`src/rtl/pc_sequencer_if.sv`:
```
// rtl/pc_sequencer_if.sv - fetch/redirect bundle between the PC sequencer and its core/memory
interface pc_sequencer_if;
    logic        imem_ready;
    logic        advance;
    logic        branch_taken;
    logic [31:0] sign_imm;
    logic        jump;
    logic [25:0] jump_index;
    logic        jr;
    logic [31:0] jr_target;
    logic        fetch_valid;
    logic        instr_valid;
    logic [31:0] pc;
    logic [31:0] pc_plus4;
    logic        misalign_err;

    // sequencer side
    modport master (
        input  imem_ready, advance, branch_taken, sign_imm, jump, jump_index, jr, jr_target,
        output fetch_valid, instr_valid, pc, pc_plus4, misalign_err
    );

    // core / memory side
    modport slave (
        output imem_ready, advance, branch_taken, sign_imm, jump, jump_index, jr, jr_target,
        input  fetch_valid, instr_valid, pc, pc_plus4, misalign_err
    );
endinterface

```
`src/rtl/pc_sequencer.sv`:
```
// rtl/pc_sequencer.sv - program counter sequencer (BOOT/FETCH/EXEC/FAULT), optional BRANCH_DELAY_SLOT_EN
module pc_sequencer #(
    parameter logic [31:0] RESET_PC = 32'h0000_0000
) (
    input  logic           clk,
    input  logic           reset,
    pc_sequencer_if.master bus
);
    typedef enum logic [1:0] {BOOT, FETCH, EXEC, FAULT} state_t;

    state_t      state_q, state_d;
    logic [31:0] pc_q, pc_d;
    logic        misalign_q, misalign_d;
    logic        fetch_valid_c, instr_valid_c;

    logic [31:0] pc_plus4;
    logic [31:0] branch_target;
    logic [31:0] jump_target;
    logic [31:0] redirect_target;
    logic        redirect_sel;
    logic        jr_misaligned;
    logic        unused_sign_imm_hi;

`ifdef BRANCH_DELAY_SLOT_EN
    logic        pend_valid_q, pend_valid_d;
    logic [31:0] pend_pc_q, pend_pc_d;
`endif

    assign pc_plus4           = pc_q + 32'd4;
    assign branch_target      = pc_plus4 + {bus.sign_imm[29:0], 2'b00};
    assign jump_target        = {pc_plus4[31:28], bus.jump_index, 2'b00};
    assign jr_misaligned      = bus.jr && (bus.jr_target[1:0] != 2'b00);
    assign redirect_sel       = bus.jr || bus.jump || bus.branch_taken;
    // the top immediate bits fall off the word shift
    assign unused_sign_imm_hi = &{1'b0, bus.sign_imm[31:30]};

    // redirect priority: jr over jump over branch over sequential
    always_comb begin
        redirect_target = pc_plus4;
        if (bus.jr) begin
            redirect_target = bus.jr_target;
        end else if (bus.jump) begin
            redirect_target = jump_target;
        end else if (bus.branch_taken) begin
            redirect_target = branch_target;
        end
    end

    // next-state, next-pc and fetch/execute strobes
    always_comb begin
        state_d       = state_q;
        pc_d          = pc_q;
        misalign_d    = misalign_q;
        fetch_valid_c = 1'b0;
        instr_valid_c = 1'b0;
`ifdef BRANCH_DELAY_SLOT_EN
        pend_valid_d  = pend_valid_q;
        pend_pc_d     = pend_pc_q;
`endif
        case (state_q)
            BOOT: begin
                state_d = FETCH;
            end
            FETCH: begin
                fetch_valid_c = 1'b1;
                if (bus.imem_ready) begin
                    state_d = EXEC;
                end
            end
            EXEC: begin
                instr_valid_c = 1'b1;
                if (bus.advance) begin
`ifdef BRANCH_DELAY_SLOT_EN
                    if (pend_valid_q) begin
                        // delay slot retires: jump to the held target, ignore new redirects
                        pc_d         = pend_pc_q;
                        pend_valid_d = 1'b0;
                        state_d      = FETCH;
                    end else if (jr_misaligned) begin
                        misalign_d = 1'b1;
                        state_d    = FAULT;
                    end else begin
                        pc_d    = pc_plus4;
                        state_d = FETCH;
                        if (redirect_sel) begin
                            pend_valid_d = 1'b1;
                            pend_pc_d    = redirect_target;
                        end
                    end
`else
                    if (jr_misaligned) begin
                        misalign_d = 1'b1;
                        state_d    = FAULT;
                    end else begin
                        pc_d    = redirect_target;
                        state_d = FETCH;
                    end
`endif
                end
            end
            FAULT: begin
                misalign_d = 1'b1;
            end
            default: begin
                state_d = BOOT;
            end
        endcase
    end

    // state registers with asynchronous reset
    always_ff @(posedge clk or posedge reset) begin
        if (reset) begin
            state_q      <= BOOT;
            pc_q         <= RESET_PC;
            misalign_q   <= 1'b0;
`ifdef BRANCH_DELAY_SLOT_EN
            pend_valid_q <= 1'b0;
            pend_pc_q    <= 32'h0000_0000;
`endif
        end else begin
            state_q      <= state_d;
            pc_q         <= pc_d;
            misalign_q   <= misalign_d;
`ifdef BRANCH_DELAY_SLOT_EN
            pend_valid_q <= pend_valid_d;
            pend_pc_q    <= pend_pc_d;
`endif
        end
    end

    assign bus.fetch_valid  = fetch_valid_c;
    assign bus.instr_valid  = instr_valid_c;
    assign bus.pc           = pc_q;
    assign bus.pc_plus4     = pc_plus4;
    assign bus.misalign_err = misalign_q;
endmodule

```
`src/flat_wrapper.sv`:
```
// flat-port wrapper written by rule: the top's interface ports become plain ports
module pc_sequencer_flat 
#(
    parameter logic [31:0] RESET_PC = 32'h0000_0000
)
  (clk, reset, bus_imem_ready, bus_advance, bus_branch_taken, bus_sign_imm, bus_jump, bus_jump_index, bus_jr, bus_jr_target, bus_fetch_valid, bus_instr_valid, bus_pc, bus_pc_plus4, bus_misalign_err);
  pc_sequencer_if bus_i ();
  input  logic clk;
  input  logic reset;
  input wire logic [$bits(bus_i.imem_ready)-1:0] bus_imem_ready;
  input wire logic [$bits(bus_i.advance)-1:0] bus_advance;
  input wire logic [$bits(bus_i.branch_taken)-1:0] bus_branch_taken;
  input wire logic [$bits(bus_i.sign_imm)-1:0] bus_sign_imm;
  input wire logic [$bits(bus_i.jump)-1:0] bus_jump;
  input wire logic [$bits(bus_i.jump_index)-1:0] bus_jump_index;
  input wire logic [$bits(bus_i.jr)-1:0] bus_jr;
  input wire logic [$bits(bus_i.jr_target)-1:0] bus_jr_target;
  output wire logic [$bits(bus_i.fetch_valid)-1:0] bus_fetch_valid;
  output wire logic [$bits(bus_i.instr_valid)-1:0] bus_instr_valid;
  output wire logic [$bits(bus_i.pc)-1:0] bus_pc;
  output wire logic [$bits(bus_i.pc_plus4)-1:0] bus_pc_plus4;
  output wire logic [$bits(bus_i.misalign_err)-1:0] bus_misalign_err;
  assign bus_i.imem_ready = bus_imem_ready;
  assign bus_i.advance = bus_advance;
  assign bus_i.branch_taken = bus_branch_taken;
  assign bus_i.sign_imm = bus_sign_imm;
  assign bus_i.jump = bus_jump;
  assign bus_i.jump_index = bus_jump_index;
  assign bus_i.jr = bus_jr;
  assign bus_i.jr_target = bus_jr_target;
  assign bus_fetch_valid = bus_i.fetch_valid;
  assign bus_instr_valid = bus_i.instr_valid;
  assign bus_pc = bus_i.pc;
  assign bus_pc_plus4 = bus_i.pc_plus4;
  assign bus_misalign_err = bus_i.misalign_err;
  pc_sequencer #(.RESET_PC(RESET_PC)) u_core (.clk(clk), .reset(reset), .bus(bus_i));
endmodule
```
`config.mk`:
```
export PLATFORM = ihp-sg13g2
export DESIGN_NAME = pc_sequencer_flat
export DESIGN_NICKNAME = d
export VERILOG_FILES = /design/src/rtl/pc_sequencer_if.sv /design/src/rtl/pc_sequencer.sv /design/src/flat_wrapper.sv
export SDC_FILE = /design/constraint.sdc
export NUM_CORES = 1
export LEC_CHECK = 0
export BUFFER_PORTS_ARGS = -buffer_cell sg13g2_buf_4
export CAP_MARGIN = 20
export CORE_MARGIN = 25
export CORE_UTILIZATION = 45
export DETAILED_ROUTE_END_ITERATION = 7
export MAX_ROUTING_LAYER = Metal4
export PLACE_DENSITY = 0.69
export REMOVE_ABC_BUFFERS = 1
export SLEW_MARGIN = 20
export SYNTH_ARGS = -nofsm -noshare
export SYNTH_HDL_FRONTEND = slang
export SYNTH_SLANG_ARGS = --single-unit
```
`constraint.sdc`:
```
create_clock -name clk -period 6.65 [get_ports clk]
set_input_delay 0.665 -clock clk [delete_from_list [all_inputs] [get_ports clk]]
set_output_delay 0.665 -clock clk [all_outputs]
set_load 0.05 [all_outputs]
```
### Word-level counts from Yosys, hierarchy flattened

Index checks and enable logic that the tools add are counted.
W data, S select, Z words.

| word-level totals | value |
|---|---|
| output and inout bits | 67 |
| word-level logic and storage cells | 32 |
| input port bits | 97 |
| register bits after elaboration | 35 |

| operators by class | value |
|---|---|
| reductions and logical operators | 8 |
| bitwise operators | 1 |
| $add $sub $neg | 2 |
| equality and inequality tests | 6 |
| mux-type cells | 12 |

Operators with widths:

| cell | count |
|---|---|
| $mux W32 | 3 |
| $add A32 B3 Y32 const B | 1 |
| $add A32 B32 Y32 | 1 |
| $reduce_and A3 Y1 | 3 |
| $mux W2 | 3 |
| $pmux W2 S3 | 1 |
| $eq A2 B2 Y1 const B | 2 |
| $mux W1 | 4 |
| $ne A2 B2 Y1 const B | 2 |
| $reduce_bool A2 Y1 | 2 |
| $reduce_bool A3 Y1 | 1 |
| $eq A2 B1 Y1 const B | 1 |
| $logic_not A2 Y1 | 1 |
| $ne A2 B1 Y1 const B | 1 |
| $pmux W1 S2 | 1 |
| $logic_and A1 B1 Y1 | 1 |
| $not A1 Y1 | 1 |

### Depth between registers and ports, before layout

Gate-level depths: netlist (run 1).

| logic depth | value |
|---|---|
| word-level depth | 5 |
| mapped depth | 22 |
| depth with buffers taken out | 18 |

### Worst setup path before layout (run 1)

OpenSTA, ideal clock, no wires.

| timing | value |
|---|---|
| path type | register to register |
| start point | reg u_core.pc_q[5] (netlist: u_core.bus.pc[5]) |
| end point | reg u_core.pc_q[30] (netlist: u_core.bus.pc[30]) |
| clock period less this slack | 3747 ps |
| library setup time | 122 ps |
| data required time | 6528 ps |
| path slack | 2903 ps |
| stages on the path, launching flop included | 22 |
| buffers on the path | 4 |
| data arrival time | 3625 ps |
| cells stage by stage | dfrbpq_1 buf_16 nand4_1 nor4_2 nand4_1 buf_4 nor2_2 and4_2 buf_2 nand4_1 xnor2_1 and2_1 buf_8 nor4_1 nor3_1 nand4_1 o21ai_1 o21ai_1 mux2_1 xor2_1 or4_1 nand4_1 |

| on the way | value |
|---|---|
| word-level cells in the longest chain between the ends | 5 |

RTL lines:

| what | RTL line | source |
|---|---|---|
| from (decl) | pc_sequencer.sv:12 | `logic [31:0] pc_q, pc_d;` |
| from (signal assigned) | pc_sequencer.sv:122 | `pc_q <= pc_d;` |
| $add A32 B3 Y32 | pc_sequencer.sv:29 | `assign pc_plus4 = pc_q + 32'd4;` |
| via bus_pc_plus4[27] | flat_wrapper.sv:21 | `output wire logic [$bits(bus_i.pc_plus4)-1:0] bus_pc_plus4;` |
| $add A32 B32 Y32 | pc_sequencer.sv:30 | `assign branch_target = pc_plus4 + {bus.sign_imm[29:0], 2'b00};` |
| $mux W32 | pc_sequencer.sv:44 | `end else if (bus.branch_taken) begin` |
| $mux W32 | pc_sequencer.sv:42 | `end else if (bus.jump) begin` |
| $mux W32 | pc_sequencer.sv:40 | `if (bus.jr) begin` |

The timed path passes the listed nets, and every way through them passes these cells.
A chain may end at the register's enable or synchronous reset.

### Worst setup path in the final report (run 1)

| timing | value |
|---|---|
| start point | reg u_core.pc_q[3] (netlist: u_core.bus.pc[3]) |
| end point | reg u_core.pc_q[30] (netlist: u_core.bus.pc[30]) |

| on the way | value |
|---|---|
| word-level cells in the longest chain between the ends | 5 |

RTL lines:

| what | RTL line |
|---|---|
| $add A32 B3 Y32 * | pc_sequencer.sv:29 |
| $add A32 B32 Y32 | pc_sequencer.sv:30 |
| $mux W32 | pc_sequencer.sv:44 |
| $mux W32 * | pc_sequencer.sv:42 |
| $mux W32 * | pc_sequencer.sv:40 |

Every way passes the cells marked *; elsewhere a longest branch is shown, timed or not.

==> flow_metrics.env, run 1 <==
export IMPL_design_die_area_mm2=0.03738
export IMPL_synth_top_area_cell="dfrbpq_1"
export IMPL_grt_pass1_wl_mm=37.41
export IMPL_cts_resized=0
export IMPL_worst_hold_slack_ns=0.2837
export IMPL_cp_start_kind="register"
export IMPL_die_w_um=193.3
export IMPL_status="complete, no violations"
export IMPL_power_density_mw_per_mm2=157.4
export IMPL_r2r_start="u_core.bus.pc[3]"
export IMPL_fp_coreArea_mm2=0.01994
export IMPL_grt_overflow=0
export IMPL_ios=164
export IMPL_dr_pass1_iters=5
export IMPL_rsz0062_at_grt="false"
export IMPL_dp_cells=909
export IMPL_min_from="u_core.bus.misalign_err"
export IMPL_synth_main_ff_cell="dfrbpq_1"
export IMPL_peakVddDrop_uv=2560
export IMPL_antenna_left=0
export IMPL_synth_area_mm2=0.009246
export IMPL_clkTransAtPathRegs_ns=0.03
export IMPL_synthTopCellsByArea="dfrbpq_1, o21ai_1, xnor2_1"
export IMPL_cts_root_buffer="buf_8"
export IMPL_avgSynthCellArea_um2=11.92
export IMPL_p_leak_uw=0.6175
export IMPL_drc=0
export IMPL_setup_ws_ns=2.583
export IMPL_place_congestion=0.6962
export IMPL_cts_max_path_buffers=2
export IMPL_min_period_ns=4.067
export IMPL_yosysWarnings=1
export IMPL_layout_cells_non_filler=923
export IMPL_grt_pass1_vias=5671
export IMPL_tritoncts="built"
export IMPL_tns_ns=0
export IMPL_post_dp_cell_area_mm2=0.01090
export IMPL_clock_latency_ns=0.17
export IMPL_via_per_inst=6.142
export IMPL_synth_top_area_share_pct=18.55
export IMPL_cts_sinks=35
export IMPL_post_route_cells_drive_above_1_share_pct=20.37
export IMPL_cap_violations=0
export IMPL_crit_fanout=7
export IMPL_worst_pin_slew_ns=0.4443
export IMPL_syn_to_final_growth_pct=20.51
export IMPL_setup_viol=0
export IMPL_drtIter0Drc=355
export IMPL_ys_seq_elements=35
export IMPL_min_path_type="register to register"
export IMPL_ys_top_cells_by_count="o21ai_1, nand2_1, nor2_1"
export IMPL_nets=1017
export IMPL_drv_fanout=0
export IMPL_ys_types=40
export IMPL_postCtsHoldBufs=0
export IMPL_crit_arrival_ns=4.12
export IMPL_relSlewSlack_pct=82.28
export IMPL_start_util_pct=46.37
export IMPL_grt_usage_pct=12.06
export IMPL_end_kind="register"
export IMPL_synth_cells=776
export IMPL_vias=5669
export IMPL_chipHeight_um=193.3
export IMPL_place_hpwl_mm=20.60
export IMPL_design_area_mm2=0.01114
export IMPL_routed_wl_mm=24.37
export IMPL_final_max_slew_viol_count=0
export IMPL_antenna_found_initial=0
export IMPL_port_buffer_count=161
export IMPL_grt_max_degree=9
export IMPL_cts_made_buffers=9
export IMPL_critPathKind="register to register"
export IMPL_seq_area_frac_synth_pct=18.55
export IMPL_clock_fmax_mhz=245.9
export IMPL_antenna_cells=0
export IMPL_dp_slack_ns=2.622
export IMPL_fill_cells=1185
export IMPL_finalCritPeriodShare_pct=61.15
export IMPL_synth_most_common_cell="o21ai_1"
export IMPL_cts_setup_buffers=0
export IMPL_rows=37
export IMPL_hold_viol_final=0
export IMPL_htreeDepth=3
export IMPL_nWellTaps=0
export IMPL_clock_skew_ns=0.004651
export IMPL_wl_per_cell_um=26.41
export IMPL_cp_data_required_time_ns=6.70
export IMPL_cp_startpoint="u_core.bus.pc[3]"
==> placed cells by master, fill, tap and decap left out, drive strengths merged <==
master / count
a21o: 17
a21oi: 70
a221oi: 13
a22oi: 14
and2: 26
and3: 7
and4: 6
buf: 222
dfrbpq: 35
inv: 42
mux2: 10
nand2: 89
nand2b: 20
nand3: 26
nand3b: 5
nand4: 17
nor2: 76
nor2b: 8
nor3: 17
nor4: 11
o21ai: 95
or2: 9
or3: 6
or4: 3
xnor2: 52
xor2: 27
==> sequential cells by signal (all words and copies together), names as in the netlist <==
| name | flops |
|---|---|
| u_core.bus.pc | 32 |
| u_core.bus.misalign_err | 1 |
| u_core.state_q | 2 |
==> worst max-delay path: stages, from the launching register on <==
cell and delay [ns]:
dfrbpq_1 0.23, nand4_1 0.28, nor4_2 0.42, nand4_1 0.41
nor2_2 0.26, nand3_1 0.26, xor2_1 0.33, inv_4 0.09
a22oi_1 0.10, o21ai_1 0.06, a221oi_1 0.40, o21ai_1 0.11
nand4_1 0.09, o21ai_1 0.10, o21ai_1 0.24, mux2_1 0.22
xor2_1 0.11, or4_1 0.17, nand4_1 0.04
==> logic make-up (layout without fill, tap and decap cells) <==
family,after synthesis,count (layout),synth area share [%]
muxes,10,10,2.021
DFF,35,35,18.55
and+or+nand+nor,326,326,31.05
xor gates and xnor gates,79,79,12.40
buffers and inverters,117,264,13.72
AOI/OAI and AO/OA,209,209,22.27
==> power by group <==
part	switching (uW)	internal, uW	total [uW]
clock network	66.5	102	169
registers	69.6	396	466
logic	692	428	1120
==> area by class of cell <==
| cell class | instances | area, um^2 | area share (%) |
|---|---|---|---|
| timing repair buffer | 213 | 2714 | 24.36 |
| clock buffer | 9 | 212.3 | 1.905 |
| clock inverter | 5 | 27.22 | 0.2443 |
| inverter | 37 | 210.5 | 1.889 |
| multi-input combinational | 624 | 6263 | 56.21 |
| sequential | 35 | 1715 | 15.39 |
==> per-layer routing <==
layer,track usage (%),vias to the layer above,routed length (um)
Metal1,-,2949,-
Metal2,20.91,2566,12370
Metal3,14.49,154,11340
Metal4,0.07253,0,666
Metal5,-,-,0
==> final timing paths <==
path | endpoint | slack (ns) | cells past startpoint
max | u_core.bus.pc[30] | 2.58 | 18
min | u_core.bus.misalign_err | 0.28 | 1
max reg2reg | u_core.bus.pc[30] | 2.58 | 18
min reg2reg | u_core.bus.misalign_err | 0.28 | 1
max in group asynchronous | u_core.bus.pc[22] | 5.23 | 4
min in group asynchronous | u_core.bus.pc[7] | 0.87 | 2
==> per-stage QoR <==
stage | total power [uW] | util [%]
CTS | 1764 | 55.88
global route | 1869 | 55.88
global placement | 1568 | 54.68
finish | 1754 | 55.88
detailed placement | 1587 | 54.68
floorplan | 1197 | -
No activity file was read; power rests on OpenSTA's default activity.
==> run 2: changes to the inputs <==
==> constraint.sdc (replaced) <==
create_clock -name clk -period 4.05 [get_ports clk]
set_input_delay 0.405 -clock clk [delete_from_list [all_inputs] [get_ports clk]]
set_output_delay 0.405 -clock clk [all_outputs]
set_load 0.05 [all_outputs]
==> run 2 against run 1 <==
Non-clock buffer count is 2 higher. Routed wire length is 1.4% higher. Sequential share of layout area hardly changed. Final cell count is 0.22% higher. Clock-buffer cell count stayed put. First-iteration DRC count is 15% lower. Sequential power is 66% higher. Largest cell class unchanged.
==> flow_metrics.env, run 2 (same netlist as run 1, synthesis figures left out) <==
export IMPL_status="complete, no violations"
export IMPL_cp_start_kind="register"
export IMPL_min_path_type="register to register"
export IMPL_power_density_mw_per_mm2=258.2
export IMPL_cts_setup_buffers=0
export IMPL_timing_rr_end="u_core.bus.pc[30]"
export IMPL_final_cell_mix="buf_4, o21ai_1, nand2_1"
export IMPL_start_util_pct=46.37
export IMPL_drv_fanout=0
export IMPL_clkTransAtPathRegs_ns=0.03
export IMPL_cts_made_buffers=9
export IMPL_cp_data_required_time_ns=4.10
export IMPL_whs_path_depth=1
export IMPL_vias=5736
export IMPL_clock_latency_ns=0.17
export IMPL_chipHeight_um=193.3
export IMPL_wl_metal2_mm=12.81
export IMPL_nets=1019
export IMPL_grt_pass1_wl_mm=37.99
export IMPL_worst_pin_slew_ns=0.4466
export IMPL_cp_startpoint="u_core.bus.pc[2]"
export IMPL_clock_fmax_mhz=264.6
export IMPL_r2r_cells=18
export IMPL_critPathKind="register to register"
export IMPL_peakVddDrop_uv=2630
export IMPL_hold_path_end="u_core.bus.misalign_err"
export IMPL_tns_ns=0
export IMPL_design_die_area_mm2=0.03738
export IMPL_relSlewSlack_pct=82.19
export IMPL_place_hpwl_mm=21.01
export IMPL_hold_viol_final=0
export IMPL_min_from="u_core.bus.misalign_err"
export IMPL_dp_cells=911
export IMPL_antenna_found_initial=0
export IMPL_drc=0
export IMPL_nWellTaps=0
export IMPL_finalCritPeriodShare_pct=93.30
export IMPL_rows=37
export IMPL_htreeDepth=3
export IMPL_cts_max_path_buffers=2
export IMPL_final_max_slew_viol_count=0
export IMPL_via_per_inst=6.201
export IMPL_grt_pass1_vias=5676
export IMPL_routed_wl_mm=24.72
export IMPL_metal4_wirelength_um=866
export IMPL_setup_viol=0
export IMPL_place_congestion=0.6814
export IMPL_fp_coreArea_mm2=0.01994
export IMPL_grt_usage_pct=12.19
export IMPL_power_uw=2881
export IMPL_clock_skew_ns=0.004637
export IMPL_tritoncts="built"
export IMPL_cts_root_buffer="buf_8"
export IMPL_antenna_left=0
export IMPL_die_w_um=193.3
export IMPL_cts_sinks=35
export IMPL_postCtsHoldBufs=0
export IMPL_rrSetupSlack_ns=0.27
export IMPL_wl_per_cell_um=26.73
export IMPL_largest_register_ffs=32
export IMPL_cts_resized=0
export IMPL_antenna_cells=0
export IMPL_crit_fanout=8
export IMPL_design_area_mm2=0.01116
export IMPL_fill_cells=1192
export IMPL_ios=164
export IMPL_drtIter0Drc=303
export IMPL_post_route_cells_drive_above_1_share_pct=20.32
export IMPL_p_leak_uw=0.6154
export IMPL_post_dp_cell_area_mm2=0.01092
export IMPL_dr_pass1_iters=4
export IMPL_rsz0062_at_grt="false"
export IMPL_r2r_start="u_core.bus.pc[2]"
export IMPL_port_buffer_count=161
export IMPL_grt_overflow=0
export IMPL_crit_arrival_ns=3.83
export IMPL_cap_violations=0
export IMPL_end_kind="register"
export IMPL_grt_max_degree=9
export IMPL_syn_to_final_growth_pct=20.66
export IMPL_layout_cells_non_filler=925
export IMPL_mostFrequentLayoutCell="buf_4"
export IMPL_min_period_ns=3.779
export IMPL_wl_metal3_mm=11.05
run 2: critical path, stage by stage (launching register included):
cell and delay, ns:
dfrbpq_1 0.26, nand4_1 0.24, nor4_2 0.26, nand4_1 0.34, nor2_2 0.23, nand3_1 0.23
xor2_1 0.33, inv_4 0.10, a22oi_1 0.10, o21ai_1 0.06, a221oi_1 0.39, o21ai_1 0.12
nand4_1 0.11, o21ai_1 0.12, o21ai_1 0.23, mux2_1 0.22, xor2_1 0.11, or4_1 0.17
nand4_1 0.04
run 2: layout make-up:
type / count / area [um^2] / share of cell area (%)
clock inverter: 5 / 27.22 / 0.2439
inverter: 37 / 210.5 / 1.886
clock buffer: 9 / 212.3 / 1.903
timing repair buffer: 215 / 2729 / 24.46
sequential: 35 / 1715 / 15.37
multi-input combinational: 624 / 6263 / 56.14
run 2: per-stage QoR:
| step | util [%] | setup slack (ns) | hold slack, ns |
|---|---|---|---|
| 2_1_floorplan | - | 0.2503 | 0.2812 |
| 3_3_place_gp | 54.75 | 0.4376 | 0.2788 |
| 3_5_place_dp | 54.75 | 0.2867 | 0.2894 |
| 4_1_cts | 55.96 | 0.2834 | 0.2961 |
| 5_1_grt | 55.96 | 0.005428 | 0.3110 |
| 6_report | 55.96 | 0.2712 | 0.2889 |
run 2: worst max-delay path by stage:
| stage | end | slack, ns | cells past startpoint |
|---|---|---|---|
| floorplan | u_core.bus.pc[30] | 0.25 | 17 |
| global placement | u_core.bus.pc[30] | 0.44 | 18 |
| detailed placement | u_core.bus.pc[30] | 0.29 | 18 |
| CTS | u_core.bus.pc[30] | 0.28 | 18 |
| global route | u_core.bus.pc[30] | 0.005 | 18 |
| finish | u_core.bus.pc[30] | 0.27 | 18 |
run 2: layer usage:
layer	vias up	share of wire, %	global-route usage [%]
Metal4	0	3.5	0
Metal2	2612	52	22.07
Metal5	-	0	-
Metal1	2963	-	-
Metal3	161	45	13.98
run 2: power breakdown:
group,switching (uW),internal [uW]
combinational,1130,701
sequential,121,651
clock,107,167
total,1360,1520
==> run 3: changes to the inputs <==
--- a/config.mk
+++ b/config.mk
@@ -13,6 +13,7 @@
 export MAX_ROUTING_LAYER = Metal4
 export PLACE_DENSITY = 0.69
 export REMOVE_ABC_BUFFERS = 1
+export SETUP_SLACK_MARGIN = 0.3
 export SLEW_MARGIN = 20
 export SYNTH_ARGS = -nofsm -noshare
 export SYNTH_HDL_FRONTEND = slang
==> run 3 against run 2 <==
Worst hold slack hardly changed. Maximum frequency is 8.1% higher. Sequential power hardly changed. Utilization is 0.76 points higher. Non-clock buffer count is 14 higher. Total power is 0.34% higher. Critical path type unchanged. Largest cell class unchanged. Largest power group unchanged.
==> flow_metrics.env, run 3 (same netlist as run 1, synthesis figures left out) <==
export IMPL_status="complete, no violations"
export IMPL_cts_sinks=35
export IMPL_combPwrFrac_pct=63.9
export IMPL_power_internal_uw=1525
export IMPL_vias=5775
export IMPL_chipHeight_um=193.3
export IMPL_dp_slack_ns=0.2867
export IMPL_grt_max_degree=9
export IMPL_antenna_left=0
export IMPL_min_period_ns=3.495
export IMPL_syn_to_final_growth_pct=22.29
export IMPL_cts_made_buffers=9
export IMPL_whs_path_depth=1
export IMPL_min_from="u_core.bus.misalign_err"
export IMPL_finalCritPeriodShare_pct=86.30
export IMPL_dp_cells=911
export IMPL_cp_data_required_time_ns=4.09
export IMPL_rows=37
export IMPL_crit_fanout=8
export IMPL_grt_pass1_wl_mm=38.03
export IMPL_htreeDepth=3
export IMPL_critPathKind="register to register"
export IMPL_cts_root_buffer="buf_8"
export IMPL_wl_per_cell_um=26.60
export IMPL_cp_buffers_inverters=2
export IMPL_post_route_cells_drive_above_1_share_pct=20.87
export IMPL_sw_frac_of_total_pct=47.23
export IMPL_ios=164
export IMPL_wl_metal3_mm=11.02
export IMPL_hold_path_end="u_core.bus.misalign_err"
export IMPL_crit_cells=19
export IMPL_tns_ns=0
export IMPL_nWellTaps=0
export IMPL_clock_skew_ns=0.003564
export IMPL_grt_overflow=0
export IMPL_critPathTopFamily="simple AND/OR/NAND/NOR gates"
export IMPL_hold_viol_final=0
export IMPL_p_switching_uw=1365
export IMPL_antenna_found_initial=0
export IMPL_design_area_mm2=0.01131
export IMPL_wl_metal2_mm=12.98
export IMPL_timing_rr_end="u_core.bus.pc[30]"
export IMPL_power_frac_seq_pct=26.7
export IMPL_cp_slowest_cell="and4_2"
export IMPL_port_buffer_count=161
export IMPL_drtIter0Drc=287
export IMPL_design_die_area_mm2=0.03738
export IMPL_post_dp_cell_area_mm2=0.01092
export IMPL_rrSetupSlack_ns=0.55
export IMPL_layout_cells_non_filler=939
export IMPL_r2r_start="u_core.bus.pc[2]"
export IMPL_setup_ws_ns=0.5547
export IMPL_end_kind="register"
export IMPL_setup_viol=0
export IMPL_mostFrequentLayoutCell="buf_4"
export IMPL_clock_latency_ns=0.17
export IMPL_cp_start_kind="register"
export IMPL_p_leak_uw=0.6047
export IMPL_largest_register_ffs=32
export IMPL_worst_pin_slew_ns=0.3841
export IMPL_grt_pass1_vias=5687
export IMPL_final_max_slew_viol_count=0
export IMPL_nets=1033
export IMPL_clockPowerShare_pct=9.4
export IMPL_via_per_inst=6.150
export IMPL_timing_critical_path_slowest_cell_delay_ns=0.27
export IMPL_r2r_cells=19
export IMPL_tritoncts="built"
export IMPL_cp_cell_sequence="nand4_1 > buf_4 > nor4_2 > nand4_1 > buf_4 > nor2_2 > and4_2 > nand4_1 > xnor2_1 > and2_1 > nor4_1 > nor3_1 > nand4_1 > o21ai_1 > o21ai_1 > mux2_1 > xor2_1 > or4_1 > nand4_1"
export IMPL_crit_arrival_ns=3.54
export IMPL_die_w_um=193.3
export IMPL_min_path_type="register to register"
export IMPL_dr_pass1_iters=5
export IMPL_antenna_cells=0
export IMPL_cts_max_path_buffers=2
export IMPL_rsz0062_at_grt="false"
export IMPL_cap_violations=0
export IMPL_place_congestion=0.6814
export IMPL_drv_fanout=0
export IMPL_peakVddDrop_uv=2624
export IMPL_cpMostUsedCell="nand4_1"
export IMPL_clock_fmax_mhz=286.1
export IMPL_relSlewSlack_pct=84.68
export IMPL_power_density_mw_per_mm2=255.7
export IMPL_fp_coreArea_mm2=0.01994
export IMPL_fill_cells=1198
export IMPL_start_util_pct=46.37
export IMPL_clkTransAtPathRegs_ns=0.03
export IMPL_routed_wl_mm=24.98
export IMPL_grt_usage_pct=12.20
export IMPL_metal4_wirelength_um=975
export IMPL_drc=0
export IMPL_final_cell_mix="buf_4, o21ai_1, nand2_1"
export IMPL_place_hpwl_mm=21.01
## run 3: changes by cell type in the layout (fill, tap and decap cells not counted), sizes merged
| cell | delta |
|---|---|
| buf | +14 |
## run 3: layout make-up
cell class | instances | area (um^2) | share of cell area [%]
timing repair buffer | 229 | 2858 | 25.27
inverter | 37 | 210.5 | 1.861
clock inverter | 5 | 27.22 | 0.2407
clock buffer | 9 | 212.3 | 1.877
sequential | 35 | 1715 | 15.16
multi-input combinational | 624 | 6285 | 55.58
## run 3: worst register-to-register path, stage by stage (launching register included)
cell	delay, ns
dfrbpq_1	0.25
nand4_1	0.16
buf_4	0.12
nor4_2	0.21
nand4_1	0.16
buf_4	0.12
nor2_2	0.13
and4_2	0.27
nand4_1	0.20
xnor2_1	0.23
and2_1	0.21
nor4_1	0.08
nor3_1	0.14
nand4_1	0.23
o21ai_1	0.20
o21ai_1	0.18
mux2_1	0.18
xor2_1	0.13
or4_1	0.10
nand4_1	0.07
## run 3: metal layers
metal	up-vias	GRT usage [%]	part of all wire [%]
Metal4	0	0	3.9
Metal1	2991	-	-
Metal5	-	-	0
Metal2	2616	22.08	52
Metal3	168	14.00	44
## run 3: repair_timing
item	in CTS	in global routing
pin swaps	1	7
hold buffers	0	0
endpoints found under the setup margin	1	4
gates resized for setup	0	2
setup buffers	2	12
## run 3: power by group through the flow
stage / Combinational (uW) / Clock, uW / Sequential (uW)
after floorplan: 954 / 0 / 1010
after global placement: 1810 / 0 / 768
after detailed placement: 1840 / 0 / 774
after CTS: 1850 / 281 / 771
after global routing: 1990 / 297 / 791
final: 1850 / 271 / 772
## run 3: per-stage QoR
step / hold slack [ns] / total power [uW] / utilization (%)
after floorplan: 0.2812 / 1966 / -
after global placement: 0.2788 / 2574 / 54.75
after detailed placement: 0.2894 / 2609 / 54.75
after CTS: 0.2961 / 2900 / 56.04
after global routing: 0.3110 / 3080 / 56.71
final: 0.2888 / 2891 / 56.71
## run 3: worst max-delay path by stage
stage / startpoint / to
2_1_floorplan: u_core.bus.pc[2] / u_core.bus.pc[30]
3_3_place_gp: u_core.bus.pc[2] / u_core.bus.pc[30]
3_5_place_dp: u_core.bus.pc[2] / u_core.bus.pc[30]
4_1_cts: u_core.bus.pc[2] / u_core.bus.pc[23]
5_1_grt: u_core.bus.pc[2] / u_core.bus.pc[31]
6_report: u_core.bus.pc[2] / u_core.bus.pc[30]
